**config.mk**
```make
export PLATFORM = ihp-sg13g2
export DESIGN_NAME = fft_addr_gen_flat
export DESIGN_NICKNAME = d
export VERILOG_FILES = /design/src/rtl/fft_addr_gen_if.sv /design/src/rtl/fft_addr_gen.sv /design/src/flat_wrapper.sv
export SDC_FILE = /design/constraint.sdc
export NUM_CORES = 1
export LEC_CHECK = 0
export BUFFER_PORTS_ARGS = -buffer_cell sg13g2_buf_2
export CAP_MARGIN = 20
export CORE_MARGIN = 20
export CORE_UTILIZATION = 24
export DETAILED_ROUTE_END_ITERATION = 6
export MAX_ROUTING_LAYER = Metal4
export SYNTH_ARGS = -nofsm -noshare
export SYNTH_HDL_FRONTEND = slang
export SYNTH_SLANG_ARGS = --single-unit
```
**constraint.sdc**
```tcl
create_clock -name clock -period 1.4 [get_ports clock]
set_input_delay 0.07 -clock clock [delete_from_list [all_inputs] [get_ports clock]]
set_output_delay 0.07 -clock clock [all_outputs]
set_load 0.02 [all_outputs]
```
**src/rtl/fft_addr_gen_if.sv**
```systemverilog
// Handshake and address bus between the FFT address sequencer and the butterfly unit.
// The master modport is the sequencer and the slave modport is its consumer.
interface fft_addr_gen_if #(
    parameter int LOG2N = 5
);
    logic             start;
    logic [LOG2N-1:0] twiddle_address;
    logic [LOG2N-1:0] addr_a;
    logic [LOG2N-1:0] addr_b;
    logic [LOG2N-1:0] stage;
    logic             bf_valid;
    logic             bf_ready;
    logic             busy;
    logic             done;

    modport master (
        input  start, bf_ready,
        output twiddle_address, addr_a, addr_b, stage, bf_valid, busy, done
    );

    modport slave (
        output start, bf_ready,
        input  twiddle_address, addr_a, addr_b, stage, bf_valid, busy, done
    );
endinterface

```
**src/rtl/fft_addr_gen.sv**
```systemverilog
// Radix-2 DIT in-place FFT address sequencer. Define FFT_STAGE_GAP_EN to insert a
// BF_LATENCY-cycle gap between stages for in-place read-after-write safety.
module fft_addr_gen #(
    parameter int N          = 32,
    parameter int BF_LATENCY = 4
) (
    input  logic           clock,
    input  logic           reset_n,
    fft_addr_gen_if.master bus
);
    localparam int               LOG2N  = $clog2(N);
    localparam logic [LOG2N-1:0] LAST_S = LOG2N'(LOG2N - 1);
    localparam logic [LOG2N-1:0] LAST_J = LOG2N'(N / 2 - 1);
    localparam logic [LOG2N-1:0] ONE    = LOG2N'(1);
    localparam logic [LOG2N-1:0] ZERO   = LOG2N'(0);
`ifdef FFT_STAGE_GAP_EN
    localparam int               GW       = $clog2(BF_LATENCY + 1);
    localparam logic [GW-1:0]    GAP_LAST = GW'(BF_LATENCY - 1);
`endif

    typedef enum logic [1:0] {
        IDLE  = 2'd0,
        RUN   = 2'd1,
`ifdef FFT_STAGE_GAP_EN
        GAP   = 2'd3,
`endif
        FLUSH = 2'd2
    } state_t;

    state_t           state_q, state_d;
    logic [LOG2N-1:0] s_q, s_d, j_q, j_d;
    logic [LOG2N-1:0] a_q, a_d, b_q, b_d, stage_q, stage_d, k_q, k_d;
    logic             valid_q, valid_d, busy_q, busy_d, done_q, done_d;
`ifdef FFT_STAGE_GAP_EN
    logic [GW-1:0]    gap_q, gap_d;
`endif
    logic [LOG2N-1:0] half_s, pos_s, grp_s, a_s, b_s, k_s;
    logic             adv_s;

    // Butterfly addresses and twiddle index derived from the live counters.
    always_comb begin
        half_s = ONE << s_q;
        pos_s  = j_q & (half_s - ONE);
        grp_s  = j_q >> s_q;
        a_s    = (grp_s << (s_q + ONE)) + pos_s;
        b_s    = a_s + half_s;
        k_s    = pos_s << (LAST_S - s_q);
    end

    // While stalled the ROM must keep seeing the presented butterfly's index.
    assign adv_s               = !valid_q || bus.bf_ready;
    assign bus.twiddle_address = adv_s ? k_s : k_q;
    assign bus.addr_a          = a_q;
    assign bus.addr_b          = b_q;
    assign bus.stage           = stage_q;
    assign bus.bf_valid        = valid_q;
    assign bus.busy            = busy_q;
    assign bus.done            = done_q;

    // Next-state logic: issue on advance, wrap stages, drain before done.
    always_comb begin
        state_d = state_q;
        s_d     = s_q;
        j_d     = j_q;
        a_d     = a_q;
        b_d     = b_q;
        stage_d = stage_q;
        k_d     = k_q;
        valid_d = valid_q;
        busy_d  = busy_q;
        done_d  = 1'b0;
`ifdef FFT_STAGE_GAP_EN
        gap_d   = gap_q;
`endif
        case (state_q)
            IDLE: begin
                if (bus.start && !done_q) begin
                    state_d = RUN;
                    busy_d  = 1'b1;
                    s_d     = ZERO;
                    j_d     = ZERO;
                end else begin
                    state_d = IDLE;
                end
            end
            RUN: begin
                if (adv_s) begin
                    a_d     = a_s;
                    b_d     = b_s;
                    stage_d = s_q;
                    k_d     = k_s;
                    valid_d = 1'b1;
                    if (j_q == LAST_J) begin
                        j_d = ZERO;
                        if (s_q == LAST_S) begin
                            s_d     = ZERO;
                            state_d = FLUSH;
                        end else begin
                            s_d = s_q + ONE;
`ifdef FFT_STAGE_GAP_EN
                            state_d = GAP;
                            gap_d   = GW'(0);
`endif
                        end
                    end else begin
                        j_d = j_q + ONE;
                    end
                end else begin
                    state_d = RUN;
                end
            end
`ifdef FFT_STAGE_GAP_EN
            GAP: begin
                // Counting starts with the acceptance of the stage's last butterfly.
                if (adv_s) begin
                    valid_d = 1'b0;
                    if (gap_q == GAP_LAST) begin
                        state_d = RUN;
                        gap_d   = GW'(0);
                    end else begin
                        gap_d = gap_q + GW'(1);
                    end
                end else begin
                    state_d = GAP;
                end
            end
`endif
            FLUSH: begin
                if (adv_s) begin
                    valid_d = 1'b0;
                    busy_d  = 1'b0;
                    done_d  = 1'b1;
                    state_d = IDLE;
                end else begin
                    state_d = FLUSH;
                end
            end
            default: begin
                state_d = IDLE;
            end
        endcase
    end

    // State and output registers.
    always_ff @(posedge clock or negedge reset_n) begin
        if (!reset_n) begin
            state_q <= IDLE;
            s_q     <= ZERO;
            j_q     <= ZERO;
            a_q     <= ZERO;
            b_q     <= ZERO;
            stage_q <= ZERO;
            k_q     <= ZERO;
            valid_q <= 1'b0;
            busy_q  <= 1'b0;
            done_q  <= 1'b0;
`ifdef FFT_STAGE_GAP_EN
            gap_q   <= GW'(0);
`endif
        end else begin
            state_q <= state_d;
            s_q     <= s_d;
            j_q     <= j_d;
            a_q     <= a_d;
            b_q     <= b_d;
            stage_q <= stage_d;
            k_q     <= k_d;
            valid_q <= valid_d;
            busy_q  <= busy_d;
            done_q  <= done_d;
`ifdef FFT_STAGE_GAP_EN
            gap_q   <= gap_d;
`endif
        end
    end
endmodule

```
**src/flat_wrapper.sv**
```systemverilog
// flat-port wrapper written by rule: the top's interface ports become plain ports
module fft_addr_gen_flat 
#(
    parameter int N          = 32,
    parameter int BF_LATENCY = 4
)
  (clock, reset_n, bus_start, bus_bf_ready, bus_twiddle_address, bus_addr_a, bus_addr_b, bus_stage, bus_bf_valid, bus_busy, bus_done);
  fft_addr_gen_if #(.LOG2N((5))) bus_i ();
  input  logic clock;
  input  logic reset_n;
  input wire logic [$bits(bus_i.start)-1:0] bus_start;
  input wire logic [$bits(bus_i.bf_ready)-1:0] bus_bf_ready;
  output wire logic [$bits(bus_i.twiddle_address)-1:0] bus_twiddle_address;
  output wire logic [$bits(bus_i.addr_a)-1:0] bus_addr_a;
  output wire logic [$bits(bus_i.addr_b)-1:0] bus_addr_b;
  output wire logic [$bits(bus_i.stage)-1:0] bus_stage;
  output wire logic [$bits(bus_i.bf_valid)-1:0] bus_bf_valid;
  output wire logic [$bits(bus_i.busy)-1:0] bus_busy;
  output wire logic [$bits(bus_i.done)-1:0] bus_done;
  assign bus_i.start = bus_start;
  assign bus_i.bf_ready = bus_bf_ready;
  assign bus_twiddle_address = bus_i.twiddle_address;
  assign bus_addr_a = bus_i.addr_a;
  assign bus_addr_b = bus_i.addr_b;
  assign bus_stage = bus_i.stage;
  assign bus_bf_valid = bus_i.bf_valid;
  assign bus_busy = bus_i.busy;
  assign bus_done = bus_i.done;
  fft_addr_gen #(.N(N), .BF_LATENCY(BF_LATENCY)) u_core (.clock(clock), .reset_n(reset_n), .bus(bus_i));
endmodule
```
==> summary.txt, run 1 <==
Top-count cell post-synth = dfrbpq_1
Total Routing Usage GR = 5.47%
DIE HEIGHT = 161 µm
R2r setup slk = 0.17 ns
CP max FO = 7
R2r worst-path depth = 6
Final setup fails = 0
Starting Density = 24.8%
H-tree depth = 3
Fillers = 981
Max-fanout violation count = 0
RSZ-0062 raised after global routing = true
Post-synth top cells = 35 x dfrbpq_1, 25 x o21ai_1, 22 x nand2_1
Fin cells = 277
CTS tree = built
Die area = 0.0258 mm²
Yosys top cell area share = 49.0%
IO Count = 27
Worst slew margin = 91.1%
Inserted Clock Buffers = 9
Share of cells above drive strength 1 = 17.7%
Vias = 1739
Pre-antenna DRT Iters = 4
HPWL Detailed = 5.45 mm
Fin crit period = 1.34 ns
First-pass GRT wire length = 11.4 mm
Synth Flop Type = dfrbpq_1
GR Layer Usage Metal4 = 0.0879%
First-iteration detailed-routing DRC count = 97
Syn avg cell area = 16.0 µm²
Metal3 WL = 3.47 mm
Synth warn = 1
Reg clk slew, reported paths = 0.04 ns
Compound-Gate Fraction of Synth Area = 17.1%
Xor/xnor share of the synthesized area = 0.830%
Least-Margin Pin Slew = 0.223 ns
Final Core Density = 28.3%
Outcome = complete, no violations
Worst setup path end = bus_twiddle_address[2]
CP startpoint kind = register
Metal3 GRT Util = 6.58%
Placed Cells = 259
P_leak = 644 nW
Mapped Cells = 219
# rows = 31
Worst setup path start = u_core.s_q[1]
Clk buf depth = 2
Vias in the first global route = 1777
Pwr Density = 717 mW/mm²
Clock Latency Late Sink = 0.23 ns
Final period util = 95.5%
WS Path Type = register to output port
Synthesis-stage register bit count = 35
Cell Area, Synth = 0.00350 mm²
Routability cong. = 0.595
GR peak layer = Metal2
Die W = 161 µm
R2r endpoint = u_core.bus.addr_b[4]
Tapcell count = 0
Hold Path Class = input pin to asynchronous set/reset pin
Largest net degree at the start of global routing = 9
N_diodes = 0
Max-slew violation count = 0
Top cells by area, synth = dfrbpq_1 49%, o21ai_1 6.5%, nand2_1 4.6%
Metal2 demand-to-capacity share in global routing = 9.41%
Syn_nets = 223
Worst R2R Start = u_core.s_q[2]
Via density = 6.28
Mux cell area share after synthesis = 3.63%
Simple-gate share of the synthesized area = 21.9%
WL Metal2 = 3.44 mm
Drt total wl = 7.19 mm
# clock sinks = 35
Max VDD drop = 6.81 mV
Remaining DRCs = 0
Endpoint class of the critical path = output port
Post-layout nets = 278
Area Overhead vs Synth = 14.4%
Wire length on Metal4 = 288 µm
Worst EP required = 1.33 ns
Setup TNS = 0 ns
Routed Antenna Nets = 0
Crit path DAT = 1.27 ns
Largest family of logic cells by synthesized area = simple AND/OR/NAND/NOR gates
Overall power = 2.87 mW
Core Box Area = 0.0141 mm²
Endpoints failing hold = 0
Cell taking the most area after synthesis = dfrbpq_1
Fmax = 0.748 GHz
Layout Skew = 0.00572 ns
Max Cap Viol = 0
Port buffer count = 26
Synth unique cells = 30
Initial antenna violation count = 0
Wire per inst = 26.0 µm
Congestion Overflow GR = 0
Clk root buf = buf_4
Seq/Total Area, Yosys = 49.0%
## cell type report
type / count / area, µm² / area share (%)
multi-input cells: 154 / 1540 / 38.4
inverters: 18 / 98.0 / 2.45
flip-flops and latches: 35 / 1720 / 42.9
clock buffers: 9 / 131 / 3.27
clock inverters: 5 / 27.2 / 0.680
repair buffers: 56 / 490 / 12.2
## placed cells by master, fill, tap and decap left out, drive strengths merged, types with 6 or more instances in the layout
master  netlist  layout
a21o          6       6
a21oi        12      12
a22oi        13      13
and2          9       9
buf          12      64
dfrbpq       35      35
inv          18      23
mux2          7       7
nand2        23      23
nand2b        6       6
nand3        12      12
nor2         10      10
nor2b        10      10
o21ai        25      25
## per-layer routing
| layer | part of all wire, % | vias to the layer above |
|---|---|---|
| Metal5 | 0 | - |
| Metal4 | 4.0 | 0 |
| Metal3 | 48 | 43 |
| Metal2 | 48 | 799 |
| Metal1 | - | 897 |
## critical path: stages, from the launching register on
cell,delay [ns]
dfrbpq_2,0.22
buf_8,0.09
o21ai_1,0.11
nand4_1,0.20
a21oi_1,0.13
o21ai_1,0.12
nand2_1,0.06
buf_2,0.10
## registers in the layout, summed over array words and instances, names as in the netlist
signal,cells
u_core.bus.bf_valid,1
u_core.s_q,5
u_core.bus.addr_a,5
u_core.bus.stage,5
u_core.state_q,2
u_core.bus.addr_b,5
u_core.j_q,5
u_core.bus.done,1
u_core.bus.busy,1
u_core.k_q,5
## worst min-delay path by stage
stage	from	to	slack [ns]	cells after the start
2_1_floorplan	bus_bf_ready	u_core.bus.bf_valid	0.15	1
3_3_place_gp	bus_bf_ready	u_core.bus.bf_valid	0.23	2
3_5_place_dp	bus_bf_ready	u_core.bus.bf_valid	0.24	2
4_1_cts	reset_n	u_core.k_q[4]	0.09	1
5_1_grt	reset_n	u_core.bus.stage[0]	0.08	1
6_report	reset_n	u_core.k_q[4]	0.09	1
## power by group
| part | switching (mW) | internal, mW |
|---|---|---|
| sequential | 0.0897 | 1.61 |
| clock | 0.238 | 0.246 |
| combinational | 0.407 | 0.278 |
| total | 0.734 | 2.13 |
## cell families (layout without fill, tap and decap cells)
group                  after synthesis  count (layout)
multiplexers                         7               7
flip-flops                          35              35
buffers and inverters               30              88
XOR/XNOR                             2               2
AND/OR/NAND/NOR                     86              86
AO/OA/AOI/OAI                       59              59
## repair_timing
item / in CTS / in global routing
hold buffers: 1 / 0
endpoints found under the hold margin: 1 / 0
endpoints found under the setup margin: 1 / 3
resized for setup: 3 / 8
pin swaps: 1 / 3
setup buffers: 0 / 3
## through the flow
step	worst slack (ns)	hold slack [ns]	area [µm²]
4_1_cts	0.00408	0.0924	3940
5_1_grt	-0.0443	0.0848	4000
6_report	0.0636	0.0923	4000
3_5_place_dp	0.202	0.241	3760
2_1_floorplan	0.362	0.150	3500
3_3_place_gp	0.227	0.229	3760
(Power assumes the default switching activity.)
==> run 2, diff against run 1 <==
==> constraint.sdc (replaced) <==
create_clock -name clock -period 1.4 [get_ports clock]
set_input_delay 0.07 -clock clock [delete_from_list [all_inputs] [get_ports clock]]
set_output_delay 0.07 -clock clock [all_outputs]
set_load 0.005 [all_outputs]
==> run 2 against run 1 <==
Sequential share of layout area is 0.39 points higher. Count of clock-buffer cells in the layout stayed put. Die area stayed put. Global-route usage hardly changed. Clock power is 2% higher. Sequential cell count stayed put. Clock skew is 0.00057 ns lower. Power is 2.0% lower. Setup slack worse by 0.030 ns.
==> summary.txt, run 2 (synthesized netlist as in run 1, its figures left out) <==
Outcome = complete, no violations
GR Layer Usage Metal4 = 0%
Worst EP required = 1.33 ns
Max-slew violation count = 0
Total Routing Usage GR = 5.49%
Final setup fails = 0
Max-fanout violation count = 0
Via density = 6.38
RSZ-0062 raised after global routing = true
Worst slew margin = 91.1%
Combinational Power Share = 21.7%
CP startpoint kind = register
Initial antenna violation count = 0
Max Cap Viol = 0
Metal3 WL = 3.41 mm
DIE HEIGHT = 161 µm
GR peak layer = Metal2
Clock Latency Late Sink = 0.23 ns
Pre-CTS setup slack = 0.257 ns
Largest net degree at the start of global routing = 9
Cell area after layout = 0.00396 mm²
Die W = 161 µm
Core Box Area = 0.0141 mm²
Area after DPL = 0.00376 mm²
Clk pwr share = 17.6%
Max VDD drop = 7.93 mV
Fmax = 0.732 GHz
Delay of the slowest cell on the worst path = 0.22 ns
Fin crit period = 1.37 ns
Clk root buf = buf_4
Layout Skew = 0.00515 ns
Die area = 0.0258 mm²
Register Area = 0.00172 mm²
Drt total wl = 7.11 mm
Reg clk slew, reported paths = 0.04 ns
Vias in the first global route = 1793
Most common cell after layout, fill and taps aside = dfrbpq_1
Starting Density = 24.8%
Fillers = 985
Most frequent cells in the layout = 34 x dfrbpq_1, 30 x buf_2, 25 x o21ai_1
HPWL Detailed = 5.50 mm
NetSw = 0.684 mW
Int Power = 2.13 mW
Remaining DRCs = 0
Cell breakdown of the critical path = buf_2, o21ai_1, nand4_1, nor3_1, a21oi_1, nand2_1, buf_2
Pwr Density = 709 mW/mm²
Clk buf depth = 2
Pre-antenna DRT Iters = 4
Crit path DAT = 1.30 ns
WS Path Type = register to output port
Inserted Clock Buffers = 9
Tapcell count = 0
Endpoints failing hold = 0
Port buffer count = 26
Routability cong. = 0.594
Vias = 1743
Endpoint class of the critical path = output port
R2r setup slk = 0.22 ns
# rows = 31
Final period util = 97.6%
N_diodes = 0
Top cell by count, worst path = buf_2
Hold Path Class = input pin to asynchronous set/reset pin
IO Count = 27
First-pass GRT wire length = 11.5 mm
Crit path max-delay cell type = dfrbpq_1
Post-CTS Setup Bufs = 0
H-tree depth = 3
Worst setup margin = 0.0337 ns
First-iteration detailed-routing DRC count = 65
Wire length on Metal4 = 257 µm
WL Metal2 = 3.44 mm
Area Overhead vs Synth = 13.2%
Overall power = 2.81 mW
Share of cells above drive strength 1 = 17.9%
P_leak = 645 nW
Metal3 GRT Util = 6.44%
Final Core Density = 28.1%
Multi-input gate area = 0.00154 mm²
Routed Antenna Nets = 0
CP max FO = 8
# clock sinks = 35
Metal2 demand-to-capacity share in global routing = 9.74%
Switching part of the total power = 24.3%
Wire per inst = 26.0 µm
Least-Margin Pin Slew = 0.223 ns
CTS tree = built
Congestion Overflow GR = 0
Seq pwr share = 60.7%
Post-layout nets = 274
-- run 2: changes by cell type in the layout (fill, tap and decap cells not counted), sizes merged --
cell / before / now
buf: 64 / 60
-- run 2: per-stage QoR --
stage                     instances  setup TNS, ns  hold slack (ns)
after floorplan                 219              0            0.149
after global placement          258              0            0.232
after detailed placement        258              0            0.237
after CTS                       273              0           0.0485
after global routing            273         -0.118           0.0375
final                           273              0           0.0551
-- run 2: area by class of cell --
cell class | count | area share (%)
Multi-Input combinational cell | 154 | 38.9
Clock inverter | 5 | 0.687
Inverter | 18 | 2.47
Timing Repair Buffer | 52 | 11.3
Sequential cell | 35 | 43.3
Clock buffer | 9 | 3.30
-- run 2: critical path, delay by kind of cell (launching register included) --
family / cells / cell delay (ns)
compound gates: 2 / 0.21
simple gates: 3 / 0.43
flops: 1 / 0.22
buf+inv: 2 / 0.21
-- run 2: path summary, 6_finish.rpt --
kind                          startpoint                     end  cells past startpoint
setup / recovery           u_core.s_q[1]  bus_twiddle_address[2]                      7
max in group asynchronous        reset_n    u_core.bus.addr_a[1]                      3
min in group clock             bus_start         u_core.bus.busy                      4
setup reg to reg           u_core.j_q[3]           u_core.s_q[3]                      5
hold / removal                   reset_n         u_core.bus.busy                      1
hold reg to reg            u_core.k_q[4]           u_core.k_q[4]                      1
-- run 2: power by group through the flow --
stage	Clock (mW)	Sequential, mW	Combinational [mW]
3_5_place_dp	0	1.72	0.609
5_1_grt	0.552	1.73	0.687
2_1_floorplan	0	1.70	0.395
3_3_place_gp	0	1.71	0.604
4_1_cts	0.509	1.70	0.615
6_report	0.495	1.71	0.609
-- run 2: layer usage --
metal | vias to the layer above | part of all wire (%)
Metal1 | 892 | -
Metal2 | 818 | 48
Metal3 | 33 | 48
Metal4 | 0 | 3.6
Metal5 | - | 0
-- run 2: what timing repair did --
action                     in CTS  in global routing
hold endpoints to repair        1                  0
setup endpoints to repair       0                  4
resized for setup               0                  6
hold buffers                    1                  0
==> run 3, diff against run 2 <==
- CORE_MARGIN: 20 -> not set
- GPL_TIMING_DRIVEN: not set -> 0
==> run 3 against run 2 <==
Final area increased by 10%. Register-to-register slack got worse by 0.14 ns. Sequential share of layout area decreased by 3.9 points. Worst hold slack improved by 0.057 ns. Die area decreased by 6.1%. Critical path depth increased by 1. Clock power decreased by 1%. Combinational power increased by 27%. Critical endpoint is now bus_twiddle_address[3].
==> summary.txt, run 3 (synthesized netlist as in run 1, its figures left out) <==
Die area = 0.0243 mm²
Starting Density = 24.9%
CP max FO = 7
Pre-CTS setup slack = -0.0126 ns
Layout Skew = 0.00243 ns
Share of cells above drive strength 1 = 22.5%
Routability cong. = 0.591
# clock sinks = 35
WS Path Type = register to output port
Overall power = 2.96 mW
Final period util = 98.0%
Wire per inst = 26.4 µm
Initial antenna violation count = 0
P_leak = 625 nW
Hold Crit Depth = 4
N_diodes = 0
Reg clk slew, reported paths = 0.04 ns
Most frequent cells in the layout = 35 x buf_1, 34 x buf_2, 32 x dfrbpq_1
R2r endpoint = u_core.bus.addr_b[4]
Top cell by count, worst path = buf_2
Crit path DAT = 1.30 ns
Crit path max-delay cell type = dfrbpq_2
Placed Cells = 266
Worst slew margin = 90.6%
Outcome = complete, no violations
Clock Latency Late Sink = 0.23 ns
Worst setup margin = 0.0273 ns
R2r worst-path depth = 11
Via density = 6.18
Endpoint class of the critical path = output port
Max-fanout violation count = 0
Final hold slack = 0.112 ns
Hold Path Origin = bus_bf_ready
Inserted Clock Buffers = 9
# rows = 31
Least-Margin Pin Slew = 0.236 ns
Final Core Density = 31.0%
Remaining DRCs = 0
Max VDD drop = 6.78 mV
Vias in the first global route = 1895
Core Box Area = 0.0141 mm²
HPWL Detailed = 5.75 mm
Congestion Overflow GR = 0
Pwr Density = 679 mW/mm²
Max-slew violation count = 0
Fmax = 0.728 GHz
Die W = 156 µm
Max Cap Viol = 0
Total Routing Usage GR = 6.22%
RSZ-0062 raised after global routing = true
WL Metal2 = 3.88 mm
First-pass GRT wire length = 12.0 mm
Worst R2R Start = u_core.s_q[0]
Hold Path Class = input pin to register
Final setup fails = 0
First-iteration detailed-routing DRC count = 111
Routed Antenna Nets = 0
Wire length on Metal4 = 451 µm
R2r setup slk = 0.08 ns
Vias = 1866
Port buffer count = 26
CP startpoint kind = register
Post-layout nets = 303
Largest net degree at the start of global routing = 9
Drt total wl = 7.97 mm
Worst EP required = 1.33 ns
CTS tree = built
IO Count = 27
Clk buf depth = 2
Fin cells = 302
Tapcell count = 0
Fin crit period = 1.37 ns
Delay of the slowest cell on the worst path = 0.22 ns
Clk root buf = buf_4
Endpoints failing hold = 0
Pre-antenna DRT Iters = 4
Metal3 WL = 3.64 mm
Cell breakdown of the critical path = buf_8, buf_16, buf_2, nor2_1, nand3_1, a21oi_1, or2_1, buf_2
Most common cell after layout, fill and taps aside = buf_1
DIE HEIGHT = 156 µm
H-tree depth = 3
Worst Hold Path EP = u_core.state_q[1]
Area Overhead vs Synth = 24.7%
run 3: cell types whose count changed in the layout (fill, tap and decap cells not counted), moves of 2 or more:
cell      change
buf_1        +15
buf_8         +7
buf_2         +4
buf_4         +2
dfrbpq_1      -2
dfrbpq_2      +2
run 3: area by class of cell:
cell class                 count  area [µm²]
sequential                    35        1720
buffer                        12         194
clock buffer                   9         131
clock inverter                 5        27.2
inverter                      18        98.0
multi-input combinational    154        1550
fill                         965        9700
timing repair buffer          69         639
run 3: how the worst max path moves through the flow:
| stage | end | start |
|---|---|---|
| 4_1_cts | bus_twiddle_address[0] | u_core.s_q[3] |
| 3_3_place_gp | u_core.k_q[1] | u_core.state_q[0] |
| 2_1_floorplan | u_core.s_q[4] | u_core.j_q[1] |
| 3_5_place_dp | u_core.k_q[1] | u_core.state_q[0] |
| 6_report | bus_twiddle_address[3] | u_core.s_q[0] |
| 5_1_grt | bus_twiddle_address[2] | u_core.s_q[0] |
run 3: report_power, final:
part,switching [mW],internal (mW)
Combinational,0.380,0.392
Sequential,0.0944,1.61
Clock,0.241,0.246
Total,0.716,2.25
run 3: per-stage QoR:
stage               cell area (µm²)  TNS [ns]
global route                   4360    -0.191
detailed placement             3890   -0.0275
global placement               3730         0
finish                         4360         0
floorplan                      3500         0
CTS                            4150   -0.0284
run 3: worst max-delay path: cells and delay by family, from the launching register on:
kind	cells	cell delay (ns)
AOI/OAI and AO/OA	1	0.12
buffers and inverters	4	0.32
DFF	1	0.22
and+or+nand+nor	3	0.41
run 3: what timing repair did:
action | in CTS | in global routing
hold endpoints to repair | 1 | 0
pin swaps | 2 | 8
resized for setup | 9 | 19
setup endpoints to repair | 7 | 22
hold buffers | 1 | 0
setup buffers | 8 | 15
run 3: metal layers:
metal | share of wire (%) | GRT usage, %
Metal2 | 49 | 10.9
Metal3 | 46 | 7.28
Metal4 | 5.7 | 0.151
Metal5 | 0 | -
